### config.mk
export PLATFORM = asap7
export DESIGN_NAME = ghost_chase
export DESIGN_NICKNAME = d
export VERILOG_FILES = /design/src/rtl/ghost_chase.sv
export SDC_FILE = /design/constraint.sdc
export NUM_CORES = 1
export LEC_CHECK = 0
export BUFFER_PORTS_ARGS = -buffer_cell BUFx2_ASAP7_75t_R
export CELL_PAD_IN_SITES_DETAIL_PLACEMENT = 0
export CELL_PAD_IN_SITES_GLOBAL_PLACEMENT = 1
export CORE_MARGIN = 0.75
export CORE_UTILIZATION = 45
export CORNER = TC
export DETAILED_ROUTE_END_ITERATION = 10
export GPL_ROUTABILITY_DRIVEN = 0
export PLACE_DENSITY = 0.86
export RECOVER_POWER = 100
export REMOVE_ABC_BUFFERS = 1
export SETUP_SLACK_MARGIN = 20.0
export SYNTH_ARGS = -nofsm -noshare
export SYNTH_HDL_FRONTEND = slang
export SYNTH_SLANG_ARGS = --single-unit
### constraint.sdc
# times in ps, capacitances in fF
create_clock -name clk -period 2030 [get_ports clk]
set_clock_uncertainty 20 [all_clocks]
set_input_delay 101.5 -clock clk [delete_from_list [all_inputs] [get_ports clk]]
set_output_delay 101.5 -clock clk [all_outputs]
set_load 5 [all_outputs]
### src/rtl/ghost_chase.sv
// Ghost sprite controller: home / scatter / chase / caught FSM that steps the ghost
// toward a target on each move tick and flags a catch when Pac-Man is within reach.
module ghost_chase #(
  parameter int X_MIN         = 0,
  parameter int X_MAX         = 639,
  parameter int Y_MIN         = 0,
  parameter int Y_MAX         = 479,
  parameter int HOME_X        = 320,
  parameter int HOME_Y        = 240,
  parameter int SCAT_X        = 16,
  parameter int SCAT_Y        = 16,
  parameter int STEP          = 2,
  parameter int CATCH_R       = 8,
  parameter int SCATTER_TICKS = 4
) (
  input  logic       clk,
  input  logic       clrn,
  input  logic       enable,
  input  logic       tick,
  input  logic [9:0] pac_x,
  input  logic [9:0] pac_y,
  output logic [9:0] ghost_x,
  output logic [8:0] ghost_y,
  output logic [1:0] dir,
  output logic [1:0] state,
  output logic       caught
);

  localparam logic [1:0] S_HOME   = 2'b00;
  localparam logic [1:0] S_SCAT   = 2'b01;
  localparam logic [1:0] S_CHASE  = 2'b10;
  localparam logic [1:0] S_CAUGHT = 2'b11;

  localparam logic [1:0] D_RIGHT = 2'b00;
  localparam logic [1:0] D_LEFT  = 2'b01;
  localparam logic [1:0] D_DOWN  = 2'b10;
  localparam logic [1:0] D_UP    = 2'b11;

  localparam logic signed [10:0] STEP_S  = 11'(STEP);
  localparam logic signed [10:0] CATCH_S = 11'(CATCH_R);
  localparam logic [7:0]         CNT_END = 8'(SCATTER_TICKS - 1);

  function automatic logic signed [10:0] abs11(input logic signed [10:0] v);
    return (v < 0) ? -v : v;
  endfunction

  function automatic logic signed [10:0] clamp11(input logic signed [10:0] v,
                                                 input int lo, input int hi);
    if (v < lo) return 11'(lo);
    if (v > hi) return 11'(hi);
    return v;
  endfunction

  // Move at most STEP pixels along d, never overshooting the target.
  function automatic logic signed [10:0] step_toward(input logic signed [10:0] pos,
                                                     input logic signed [10:0] d);
    logic signed [10:0] mag;
    mag = (abs11(d) < STEP_S) ? abs11(d) : STEP_S;
    return (d < 0) ? pos - mag : pos + mag;
  endfunction

  logic [7:0]         cnt, cnt_nxt;
  logic [1:0]         state_nxt, dir_nxt;
  logic [9:0]         gx_nxt;
  logic [8:0]         gy_nxt;
  logic signed [10:0] gx, gy, tx, ty, dx, dy, pdx, pdy, nx, ny;
  logic               hit, moving;

  assign gx  = signed'({1'b0, ghost_x});
  assign gy  = signed'({2'b00, ghost_y});
  assign tx  = (state == S_CHASE) ? clamp11(signed'({1'b0, pac_x}), X_MIN, X_MAX) : 11'(SCAT_X);
  assign ty  = (state == S_CHASE) ? clamp11(signed'({1'b0, pac_y}), Y_MIN, Y_MAX) : 11'(SCAT_Y);
  assign dx  = tx - gx;
  assign dy  = ty - gy;
  assign pdx = signed'({1'b0, pac_x}) - gx;
  assign pdy = signed'({1'b0, pac_y}) - gy;
  assign hit = (abs11(pdx) <= CATCH_S) && (abs11(pdy) <= CATCH_S);

  // Stage p0: state and position registers
  always_ff @(posedge clk) begin
    if (!clrn) begin
      state   <= S_HOME;
      ghost_x <= 10'(HOME_X);
      ghost_y <= 9'(HOME_Y);
      dir     <= D_RIGHT;
      cnt     <= '0;
      caught  <= 1'b0;
    end else begin
      state   <= state_nxt;
      ghost_x <= gx_nxt;
      ghost_y <= gy_nxt;
      dir     <= dir_nxt;
      cnt     <= cnt_nxt;
      caught  <= (state_nxt == S_CAUGHT);
    end
  end

  always_comb begin
    state_nxt = state;
    case (state)
      S_HOME:   if (enable) state_nxt = S_SCAT;
      S_SCAT:   if (hit) state_nxt = S_CAUGHT;
                else if (tick && cnt == CNT_END) state_nxt = S_CHASE;
      S_CHASE:  if (hit) state_nxt = S_CAUGHT;
      default:  state_nxt = S_CAUGHT;
    endcase
    if (!enable) state_nxt = S_HOME;
  end

  always_comb begin
    gx_nxt  = ghost_x;
    gy_nxt  = ghost_y;
    dir_nxt = dir;
    cnt_nxt = cnt;
    nx      = gx;
    ny      = gy;
    // A catch outranks a same-cycle tick, so the ghost freezes where it was.
    moving  = enable && tick && !hit && (state == S_SCAT || state == S_CHASE);
    if (moving) begin
      if (state == S_SCAT) cnt_nxt = cnt + 8'd1;
      if (abs11(dx) >= abs11(dy)) begin
        nx = clamp11(step_toward(gx, dx), X_MIN, X_MAX);
        if (nx != gx) begin
          gx_nxt  = 10'(nx);
          dir_nxt = (dx < 0) ? D_LEFT : D_RIGHT;
        end
      end else begin
        ny = clamp11(step_toward(gy, dy), Y_MIN, Y_MAX);
        if (ny != gy) begin
          gy_nxt  = 9'(ny);
          dir_nxt = (dy < 0) ? D_UP : D_DOWN;
        end
      end
    end
    if (!enable || state == S_HOME) begin
      gx_nxt  = 10'(HOME_X);
      gy_nxt  = 9'(HOME_Y);
      dir_nxt = D_RIGHT;
      cnt_nxt = '0;
    end
  end

endmodule

==> results of run 1 <==
layout by cell type (no fill, tap or decap), types with 19 or more instances in the layout:
master	n
BUFx2	48
OA21x2	40
INVx1	58
NAND2x1	35
AND4x1	19
NOR2x1	34
OR2x2	23
AND3x1	30
XNOR2x2	64
AO21x1	42
OA211x2	30
DFFHQNx1	32
AND2x2	37
OR3x1	33
XOR2x2	21
MAJx2	22
routing by layer:
metal / GRT usage [%] / part of all wire (%) / vias to the layer above
M1: - / - / 2591
M2: 22.47 / 36 / 3773
M3: 22.09 / 52 / 401
M4: 2.069 / 10 / 30
M5: 1.617 / 1.6 / 0
M6: 0 / 0 / 0
M7: 0 / 0 / -
stage by stage:
stage / util, % / total power [mW] / worst slack [ps] / hold WS (ps)
global route: 47.75 / 0.04444 / 916.9 / 38.24
detailed placement: 47.30 / 0.02908 / 992.3 / 50.04
finish: 47.75 / 0.04321 / 962.8 / 41.27
floorplan: - / 0.02645 / 1055 / 47.01
CTS: 47.76 / 0.04332 / 994.4 / 39.52
global placement: 47.30 / 0.02900 / 1007 / 48.75
logic make-up (layout without fill, tap and decap cells):
logic type      count (synthesis)  count (layout)  share of synthesized area (%)
compound gates                201             201                          29.36
buf+inv                       108             113                          7.665
simple gates                  260             260                          29.32
fa+ha+maj                      35              35                          6.501
xor+xnor                       86              86                          16.20
flops                          32              32                          10.95
report_power, final:
group	leakage, nW	internal, mW	total, mW	switching (mW)
logic	84.0	0.00438	0.00953	0.00507
clock network	1.05	0.00719	0.0148	0.00764
registers	6.96	0.0186	0.0188	0.000268
layout make-up:
class | instances | area, um^2
tap | 100 | 2.916
clock buffer | 7 | 0.7873
sequential | 32 | 9.331
inverter | 58 | 2.537
clock inverter | 1 | 0.07290
timing repair buffer | 47 | 3.426
fill | 932 | 96.75
multi-input combinational | 582 | 69.34
final timing paths:
check	start	slack, ps	end	cells past startpoint
worst min register to register	cnt[4]$_SDFFE_PP0P_	50	cnt[4]$_SDFFE_PP0P_	2
worst min-delay path	clrn	41	state[0]$_SDFF_PN0_	2
worst max-delay path	state[1]$_SDFF_PN0_	963	ghost_x[0]$_SDFFE_PP0P_	22
worst max register to register	state[1]$_SDFF_PN0_	963	ghost_x[0]$_SDFFE_PP0P_	22
state kept, by name, indices dropped and copies added (netlist names):
name     flops
ghost_x     10
ghost_y      9
state        2
dir          2
caught       1
cnt          8
critical path, cell delays in order, from the launching register on:
cell and delay [ps]:
DFFHQNx1 89, INVx1 80, OA211x2 82, NOR2x1 19, FAx1 35, OR3x1 38
AO32x1 34, MAJx2 35, XOR2x2 34, OR3x1 41, OR5x1 63, OAI21x1 62
INVx1 69, AO21x1 42, FAx1 38, INVx1 29, OR4x1 41, OA21x2 27
XNOR2x1 27, OA21x2 30, OR3x1 54, AND3x1 36, AOI221x1 19
==> results, run 1 <==
- The flow ran to the end, and the final reports show no timing, DRC or antenna violations.
- The average cell area after synthesis is 0.1180 um^2.
- Sequential cells were found to cover between 10% and 20% of the synthesized design area.
- The final cell count without fillers is approximately 830.
- The maximum clock frequency is 937.0 MHz.
- The die outline area is approximately 230 um^2.
- STA classifies the critical path endpoint as a flip-flop.
- The warning count from the yosys run is 1.
- For this configuration, the core starts out at a cell density of 46.02%.
- The antenna diode instance count is 0.
- The count of nets left with antenna violations once routing finished came out at 0.
- Global routing finished with a remaining overflow of 0.
- The post-route clock period utilization is 52.57%.
- The clock tree root buffer cell is BUFx4.
- The most common cell in the synthesized netlist is XNOR2x2.
- The mapped netlist covers roughly 85 um^2.
- The fraction of synthesized cell area taken by the top area cell type is around an eighth.
- The clock passes through at most 2 buffers.
- In this run, synthesis produced a sequential element count of 32.
- The final critical path time including I/O delays and setup is roughly 1100 ps.
- The post-detailed-routing wire length is between 1500 and 2000 um.
- Summed over all nets, wire length on M4 after detailed routing comes to between 150 and 200 um.
- The post-CTS setup buffer count is 0.
- Entering global routing, the biggest net connects 24 pins.
- The final hold violation count is 0.
- CTS built an H-tree with a depth of 2.
- Post-CTS repair changed the size of 0 cells.
- The maximum fanout count along the critical path is 22.
- The initialized floorplan defines 50 standard-cell rows.
- After detailed placement, the design holds a cell count of around 820.
- The fraction of registers with async set or reset after synthesis is 0%.
- At the pin with the least slew margin, the transition time is approximately 200 ps.
- The number of max-slew violations in the final report is 0.
- XNOR2x2 takes more of the synthesized area than any other cell.
- The number of global-route vias before repair came to 6148.
- At the end of the flow, the number of nets in the layout was about 760.
- The proportion of layout cells with a drive suffix above 1 is 42.78%.
- Setup repair after global routing left no endpoint under its margin.
- The arrival time at the worst endpoint is approximately 1100 ps.
- The floorplan step set the die height to around 15 um.
- The type of the worst setup path is flip-flop to flip-flop.
- The global-route wire length before repair is between 3000 and 4000 um.
- The area of all placed cells without fillers is ~88 um^2.
- The detail-routed net length per standard cell is around 2.3 um.
- After detailed routing, the wire length on M2 is approximately 700 um.
- The commonest cells after synthesis are XNOR2x2 (64), INVx1 (57), BUFx2 (43).
- The tightest min-delay check is of the input port to flip-flop type.
- Dividing total power by cell area gives a power density of around 490 mW/mm^2.
- STA puts the critical path data required time at roughly 2100 ps.
- The sort of element at the start of the critical path is a flip-flop.
- The top flip-flop cell by instance count after synthesis is DFFHQNx1.
- Compared with the post-synthesis result, the final layout area differs by 3.747%.
- In this run the count of I/O pins placed on the die edge is 48.
- Clock tree synthesis found a total of 32 sinks.
- TritonCTS built the clock tree.
- The number of hold buffers added after CTS is 0.
- After detailed routing, the number of remaining DRC violations is 0.
- The number of iterations in the first detailed-routing pass is 4.
- Ranked by total cell area, the synthesized netlist is headed by XNOR2x2 (12%), DFFHQNx1 (11%), OA21x2 (4.8%).
- The routed design uses 1002 um of M3 wire.
- For the final routed database, the setup TNS stands at 0 ps.
- In this run the static leakage power is about 90 nW.
- The area after detailed placement is just under 90 um^2.
- After detailed routing, the number of vias per cell comes to around 8.2.
- In this run, the number of DRC markers left after iteration 0 of detailed routing was around 180.
- The number of I/O port buffers is 47.
- The worst pin sits at a relative slew slack of 37.32%.
- Synthesis handed over a netlist of slightly above 700 instances.
- At the later pin of the worst-skew pair, clock insertion delay measures 59 ps.
- The wire-length estimate of the detail-placed layout is 1505 um.
- The area of the placeable core is roughly 190 um^2.
- Across the VDD grid, the largest voltage drop is roughly 200 uV.
- Counting the buffers created by CTS gives 5.
- The total via count in the routed design is 6795.
- The global-route total usage across every layer is between 10% and 20%.
- Clock-pin slew was measured on the worst setup and hold paths at between 20 and 25 ps.
- The setup-violating endpoint count in the final report is 0.
- In this run the horizontal extent of the chip is about 15 um.
- The number of distinct library cell variants in the gate-level netlist after synthesis is between 40 and 50.
- Max-cap violations in this run came to 0.
Note: power is estimated with default switching activity, not from simulation.
==> run 2, diff against run 1 <==
Settings changed: ABC_AREA from default to 1, PLACE_DENSITY 0.86 to 0.88.
Clock period 2030 ps to 1120 ps, I/O delays scaled along.
==> results, run 2 <==
- The detail-routed net length per standard cell is 1.671 um (was 2.308 um).
- The setup-violating endpoint count in the final report came to 0 (unchanged).
- The number of hold buffers added after CTS is 0 (unchanged).
- The register bit count reported by yosys is 32 (unchanged).
- Outcome: finished clean (unchanged).
- The half-perimeter wire length after placement is 1347 um (was 1505 um).
- The global-route total usage across every layer is 8.566% (was 10.07%).
- The max-capacitance violation count is 0 (unchanged).
- The warning count from the yosys run came to 1 (unchanged).
- The number of max-slew violations in the final report is 0 (unchanged).
- The proportion of total power due to net switching is 27.62% (was 30.04%).
- The number of levels the H-tree was split into is 2 (unchanged).
- The fraction of power consumed by combinational cells came to 21.8% (was 22.1%).
- The chip width was 15.27 um (was 15.26 um).
- The final hold violation count was 0 (unchanged).
- Registers with the most flip-flops: ghost_x: 10 flops, ghost_y: 9 flops, cnt: 8 flops (unchanged).
- The sort of element at the start of the critical path is a flip-flop (unchanged).
- The slew of the pin with the lowest slew margin came to 197.1 ps (was 200.6 ps).
- The top flip-flop cell by instance count after synthesis was DFFHQNx1 (unchanged).
- The sum of buffers and inverters on the critical path was 5 (was 3).
- RSZ-0062 raised after global routing: no (unchanged).
- The relative max-transition margin is 38.41% (was 37.32%).
- The power spent charging and discharging nets is 0.02348 mW (was 0.01298 mW).
- The depth of the worst register-to-register path is 29 (was 22).
- The top cell family by delay on the critical path is simple AND/OR/NAND/NOR gates (was compound AO/OA/AOI/OAI gates).
- The TritonCTS clock tree is built (unchanged).
- The number of fillers in the final layout came to 1041 (was 932).
- Top cells by area in the synthesized netlist: XOR2x2 (11%), DFFHQNx1 (11%), AOI21x1 (11%) (was XNOR2x2 (12%), DFFHQNx1 (11%), OA21x2 (4.8%)).
- The post-detailed-routing wire length is 1579 um (was 1909 um).
- The proportion of layout cells with a drive suffix above 1 is 24.73% (was 42.78%).
- The area of the placeable core is 185.2 um^2 (unchanged).
- The register containing the most flip-flops in the final layout is ghost_x (unchanged).
- The longest individual stage delay on the worst path is 91 ps (was 89 ps).
- The total internal power is 0.06143 mW (was 0.03014 mW).
- The clock tree root buffer cell is BUFx4 (unchanged).
- The clock insertion delay at the later pin of the skew report came to 57 ps (was 59 ps).
- The worst hold-check path type is input port to flip-flop (unchanged).
- The layout-stage area growth over the synthesis result is 6.630% (was 3.747%).
- Commonest cells after routing, fill and taps aside: INVx1 (152), NOR2x1 (99), NAND2x1 (85) (was XNOR2x2 (64), INVx1 (58), BUFx2 (48)).
- The total clock sinks came to 32 (unchanged).
- The number of I/O port buffers is 47 (unchanged).
- The net count reported at finish is 881 (was 763).
- The fraction of synthesized cell area taken by the top area cell type is 11.47% (was 12.04%).
- The antenna diode instance count is 0 (unchanged).
- The cell leakage power is 93.09 nW (was 92.00 nW).
- The post-cts gate resize count was 0 (unchanged).
- The post-route clock period utilization is 84.86% (was 52.57%).
- The arrival time at the worst endpoint is 976 ps (was 1091 ps).
- The most repeated cell in the gate-level netlist after synthesis is INVx1 (was XNOR2x2).
- The slowest cell on the critical path is INVx1 (was DFFHQNx1).
- The summed negative setup slack over all endpoints came to 0 ps (unchanged).
- The number of global-route vias before repair is 5765 (was 6148).
- The ratio of total power to cell area came to 934.3 mW/mm^2 (was 488.8 mW/mm^2).
- The sequential-to-total area share from yosys stat is 10.94% (was 10.95%).
- The leading cell type in the layout, fill and taps excluded was INVx1 (was XNOR2x2).
- The maximum fanout count along the critical path is 17 (was 22).
- The global-route wire length before repair is 2609 um (was 3018 um).
- The area after detailed placement came to 89.97 um^2 (was 87.58 um^2).
- The detail-routed via count per cell came to 6.582 (was 8.216).
- The post-synthesis cell type with the largest combined area is XOR2x2 (was XNOR2x2).
- The type of the worst setup path is flip-flop to flip-flop (unchanged).
- Commonest cells in the netlist: INVx1 (150), NOR2x1 (99), NAND2x1 (84) (was XNOR2x2 (64), INVx1 (57), BUFx2 (43)).
- The total via count in the routed design is 6220 (was 6795).
- The post-synthesis cell area is 85.32 um^2 (was 85.22 um^2).
- The total CTS buffers was 5 (unchanged).
- The starting density of the core was 46.08% (was 46.02%).
- The number of iterations in the first detailed-routing pass is 2 (was 4).
- The area of all placed cells without fillers was 90.98 um^2 (was 88.41 um^2).
- The gate count after technology mapping is 808 (was 722).
- The number of rows in the core area is 50 (unchanged).
- The die outline area is 233.1 um^2 (was 232.9 um^2).
- In this design, the critical path's most frequently occurring cell is NAND2x1.
- The number of cells on the critical path came to 29 (was 22).
- The number of buffers on the longest clock path is 2 (unchanged).
- The portion of total power attributed to the clock network is 38.4% (was 34.3%).
- The number of nets with antenna violations after routing is 0 (unchanged).
- The violation count after the first detailed-route iteration is 83 (was 179).
- The peak ir drop on the vdd network came to 461.8 uV (was 197.5 uV).
- The launching element of the worst setup path is state[1]$_SDFF_PN0_ (unchanged).
- The average cell area after synthesis is 0.1056 um^2 (was 0.1180 um^2).
- The worst reg2reg path endpoint is ghost_y[1]$_SDFFE_PP0P_ (was ghost_x[0]$_SDFFE_PP0P_).
- The final critical path time including I/O delays and setup came to 950.5 ps (was 1067 ps).
- The launch instance of the worst register-to-register path is state[1]$_SDFF_PN0_ (unchanged).
- The fraction of registers with async set or reset after synthesis is 0% (unchanged).
- The post-CTS setup buffer count was 0 (unchanged).
- The total congestion overflow after global routing came to 0 (unchanged).
- The maximum clock frequency was 1052 MHz (was 937.0 MHz).
- The largest net degree at the start of global routing is 21 (was 24).
- The number of top-level pins is 48 (unchanged).
- The capturing element of the worst setup path is ghost_y[1]$_SDFFE_PP0P_ (was ghost_x[0]$_SDFFE_PP0P_).
- The number of remaining DRC errors is 0 (unchanged).
- The height of the chip is 15.27 um (was 15.26 um).
- The clock transition time at the flip-flop clock pins of the worst setup and hold paths was 22 ps (about the same).
- The required time reported for the critical path endpoint was 1145 ps (was 2054 ps).
- The number of distinct library cell variants in the gate-level netlist after synthesis is 41 (was 42).
- The number of flip-flops in the largest register is 10 (unchanged).
- The overall power of the completed layout is 0.08500 mW (was 0.04321 mW).
- The register-to-register setup slack is 170 ps (was 963 ps).
- The endpoint type of the worst setup path is a flip-flop (unchanged).
- The power share of the sequential group is 39.8% (was 43.6%).
## run 2: changes by cell type after synthesis, moves of 49 or more
cell	previous run	this run
NAND2x1	35	84
XNOR2x2	64	11
NOR2x1	34	99
AOI21x1	4	79
INVx1	57	150
## run 2: worst min-delay path by stage
stage                     endpoint  slack, ps  depth (start not counted)                 from
3_5_place_dp   cnt[1]$_SDFFE_PP0P_         34                          1  cnt[1]$_SDFFE_PP0P_
6_report       state[0]$_SDFF_PN0_          4                          3                 clrn
3_3_place_gp   cnt[1]$_SDFFE_PP0P_         34                          1  cnt[1]$_SDFFE_PP0P_
2_1_floorplan  cnt[1]$_SDFFE_PP0P_         32                          1  cnt[1]$_SDFFE_PP0P_
4_1_cts        state[0]$_SDFF_PN0_          2                          3                 clrn
5_1_grt        state[0]$_SDFF_PN0_          3                          3                 clrn
## run 2: power by group through the flow
stage	logic (mW)	registers [mW]	clock network, mW
final	0.0185	0.0338	0.0326
after CTS	0.0186	0.0339	0.0331
after global routing	0.0195	0.0338	0.0342
after global placement	0.0185	0.0353	0
after detailed placement	0.0185	0.0353	0
after floorplan	0.0147	0.0353	0
## run 2: cells by family (layout without fill, tap and decap cells)
kind of cell | after synthesis | count (layout) | synth area share [%]
buffers and inverters | 178 | 215 | 10.46
AND/OR/NAND/NOR | 280 | 280 | 31.27
flip-flops | 32 | 32 | 10.94
XOR/XNOR | 74 | 74 | 13.94
AO/OA/AOI/OAI | 231 | 231 | 30.28
adder cells (fa/ha/maj) | 13 | 13 | 3.110
## run 2: per-layer routing
metal  wire [um]  GRT usage (%)  share of wire, %
M7             0              0                 0
M6             0              0                 0
M5            37          1.617               2.3
M4            90          1.396               5.7
M3           781          17.38                49
M2           669          20.96                42
## run 2: tightest hold or removal path, stage by stage
cell and delay [ps]:
BUFx2 15, NAND2x1 12, NOR2x1 12
## run 2: stage by stage
step           utilization, %  hold WS [ps]  setup WS (ps)  instances
2_1_floorplan               -         32.35          321.0        790
3_3_place_gp            48.59         33.56          290.8        937
3_5_place_dp            48.59         34.48          280.6        937
4_1_cts                 49.20         2.120          281.9        945
5_1_grt                 49.13         3.118          131.5        945
6_report                49.13         3.958          169.5        945
## run 2: layout make-up
type	count	area [um^2]	area share, %
multi-input combinational	598	67.01	73.65
sequential	32	9.331	10.26
tap	100	2.916	3.205
timing repair buffer	47	3.426	3.766
inverter	160	7.159	7.869
clock buffer	8	1.137	1.250
==> run 3, diff against run 2 <==
Settings changed: CORE_UTILIZATION 45 to 43.
Clock period 1120 ps to 800 ps, I/O delays scaled along.
==> results, run 3 (synthesized netlist as in run 2, its figures left out) <==
- The clock transition time at the flip-flop clock pins of the worst setup and hold paths is 24 ps (was 22 ps).
- The antenna diode instance count is 0 (unchanged).
- The global-route wire length before repair was 2641 um (was 2609 um).
- The global-route track usage on M3 came to 16.62% (was 17.38%).
- The number of buffers on the longest clock path was 2 (unchanged).
- The slew of the pin with the lowest slew margin was 191.5 ps (was 197.1 ps).
- Registers with the most flip-flops: ghost_x: 10 flops, ghost_y: 9 flops, cnt: 8 flops (unchanged).
- The wire length on M3 is 790 um (was 781 um).
- The violation count after the first detailed-route iteration was 85 (was 83).
- The sort of element at the start of the critical path is a flip-flop (unchanged).
- The relative max-transition margin is 40.17% (was 38.41%).
- The detail-routed net length per standard cell is 1.633 um (was 1.671 um).
- The global-route total usage across every layer came to 8.091% (was 8.566%).
- The type of the worst setup path is flip-flop to flip-flop (unchanged).
- The cell occurring most often along the worst timing path is AOI21x1 (was NAND2x1).
- The area of the placeable core is 193.3 um^2 (was 185.2 um^2).
- The half-perimeter wire length after placement is 1346 um (was 1347 um).
- The net count reported at finish is 914 (was 881).
- The chip width is 15.59 um (was 15.27 um).
- The maximum fanout count along the critical path came to 10 (was 17).
- The final critical path time including I/O delays and setup came to 760.3 ps (was 950.5 ps).
- The largest net degree at the start of global routing came to 21 (unchanged).
- Outcome: finished clean (unchanged).
- The M4 routing resource usage after global routing is 1.196% (was 1.396%).
- The sum of buffers and inverters on the critical path came to 5 (unchanged).
- The leading cell type in the layout, fill and taps excluded was INVx1 (unchanged).
- The number of levels the H-tree was split into is 2 (unchanged).
- The number of fillers in the final layout was 1062 (was 1041).
- The required time reported for the critical path endpoint was 826 ps (was 1145 ps).
- The total via count in the routed design is 6430 (was 6220).
- The total CTS buffers was 5 (unchanged).
- The ratio of total power to cell area is 1380 mW/mm^2 (was 934.3 mW/mm^2).
- The number of I/O port buffers is 47 (unchanged).
- The final core area utilization is 49.05% (was 49.13%).
- The peak ir drop on the vdd network is 843.5 uV (was 461.8 uV).
- Commonest cells after routing, fill and taps aside: INVx1 (150), NOR2x1 (98), AOI21x1 (80), NAND2x1 (80), XOR2x2 (61) (was INVx1 (152), NOR2x1 (99), NAND2x1 (85)).
- RSZ-0062 raised after global routing: no (unchanged).
- The wire length on M4 is 85 um (was 90 um).
- The number of flip-flops in the largest register is 10 (unchanged).
- The longest individual stage delay on the worst path was 67 ps (was 91 ps).
- The number of top-level pins is 48 (unchanged).
- The clock tree root buffer cell is BUFx4 (unchanged).
- The TritonCTS clock tree is built (unchanged).
- The number of max-slew violations in the final report was 0 (unchanged).
- The maximum clock frequency is 1315 MHz (was 1052 MHz).
- The instance count after placement with tap cells included is 952 (was 937).
- The clock insertion delay at the later pin of the skew report is 57 ps (about the same).
- The worst hold-check path type was input port to flip-flop (unchanged).
- The M2 layer usage reported by global route is 19.49% (was 20.96%).
- The multi-input gate area in the final layout is 67.48 um^2 (was 67.01 um^2).
- The cell leakage power is 101.2 nW (was 93.09 nW).
- The M2 routed wirelength after detailed routing was 683 um (was 669 um).
- The final hold violation count is 0 (unchanged).
- The endpoint type of the worst setup path is a flip-flop (unchanged).
- The total clock sinks came to 32 (unchanged).
- The overall power of the completed layout was 0.1309 mW (was 0.08500 mW).
- The sequential cell area came to 9.331 um^2 (unchanged).
- The max-capacitance violation count is 0 (unchanged).
- The setup-violating endpoint count in the final report is 0 (unchanged).
- The post-route clock period utilization is 95.04% (was 84.86%).
- The number of rows in the core area is 51 (was 50).
- The arrival time at the worst endpoint is 786 ps (was 976 ps).
- The number of nets with antenna violations after routing is 0 (unchanged).
- The layout-stage area growth over the synthesis result came to 11.14% (was 6.630%).
- The starting density of the core was 44.13% (was 46.08%).
- The number of remaining DRC errors is 0 (unchanged).
- The top cell family by delay on the critical path is simple AND/OR/NAND/NOR gates (unchanged).
- The post-detailed-routing wire length is 1600 um (was 1579 um).
- The number of global-route vias before repair is 5906 (was 5765).
- The most used routing layer is M2 (unchanged).
- The detail-routed via count per cell is 6.561 (was 6.582).
- The proportion of layout cells with a drive suffix above 1 is 28.36% (was 24.73%).
- The hold slack is 2.194 ps (was 3.958 ps).
- The die outline area is 242.9 um^2 (was 233.1 um^2).
- The total congestion overflow after global routing is 0 (unchanged).
- The final cell count without fillers came to 980 (was 945).
- The height of the chip is 15.59 um (was 15.27 um).
- The number of iterations in the first detailed-routing pass came to 4 (was 2).
- The register containing the most flip-flops in the final layout is ghost_x (unchanged).
- The slowest cell on the critical path is DFFHQNx1 (was INVx1).
-- run 3: changes by cell type in the layout (fill, tap and decap cells not counted), moves of 2 or more --
cell	change
BUFx3	+23
BUFx2	+5
INVx3	+2
INVx1	-2
BUFx6f	+3
NAND2x2	+5
NAND2x1	-5
-- run 3: worst register-to-register path: cells and delay by family (launching register included) --
kind / cells / stage delay (ps)
DFF: 1 / 67
AOI/OAI and AO/OA: 6 / 146
adders and majority gates: 3 / 118
xor gates and xnor gates: 1 / 38
buffers and inverters: 5 / 91
and+or+nand+nor: 12 / 269
-- run 3: layer usage --
| layer | up-vias | share of wire (%) |
|---|---|---|
| M7 | - | 0 |
| M6 | 0 | 0 |
| M4 | 51 | 5.3 |
| M2 | 3468 | 43 |
| M3 | 247 | 49 |
| M1 | 2664 | - |
| M5 | 0 | 2.6 |
-- run 3: final cells by class --
type | count | share of cell area [%]
Inverter | 160 | 7.641
Timing Repair Buffer | 79 | 6.657
Multi-Input combinational cell | 599 | 71.16
Clock inverter | 1 | 0.1076
Clock buffer | 7 | 1.461
Sequential cell | 32 | 9.840
Tap cell | 102 | 3.137
-- run 3: what timing repair did --
| action | CTS | global route |
|---|---|---|
| setup buffers | 3 | 14 |
| endpoints found under the hold margin | 1 | 0 |
| cloned | 1 | 0 |
| pin swaps | 3 | 12 |
| hold buffers | 2 | 0 |
| endpoints found under the setup margin | 11 | 18 |
| gates resized for setup | 0 | 12 |
-- run 3: power breakdown --
part           internal (mW)  switching, mW  leakage (nW)
Combinational         0.0121         0.0144          92.1
Clock                 0.0369         0.0201          2.16
Sequential            0.0471       0.000215          6.96
-- run 3: worst paths after layout --
path              depth (start not counted)                      end                 from  slack, ps
setup / recovery                         27  ghost_y[1]$_SDFFE_PP0P_  state[1]$_SDFF_PN0_         40
hold / removal                            4        caught$_SDFF_PN0_               enable          2
setup reg to reg                         27  ghost_y[1]$_SDFFE_PP0P_  state[1]$_SDFF_PN0_         40
hold reg to reg                           1      cnt[1]$_SDFFE_PP0P_  cnt[1]$_SDFFE_PP0P_         34
-- run 3: per-stage QoR --
| stage | cell area [um^2] | setup WS [ps] | TNS [ps] |
|---|---|---|---|
| floorplan | 83.63 | 0.9925 | 0 |
| global placement | 91.17 | 3.354 | 0 |
| detailed placement | 91.17 | -10.22 | -39.98 |
| CTS | 93.24 | 22.17 | 0 |
| global route | 94.83 | 8.859 | 0 |
| finish | 94.83 | 39.72 | 0 |
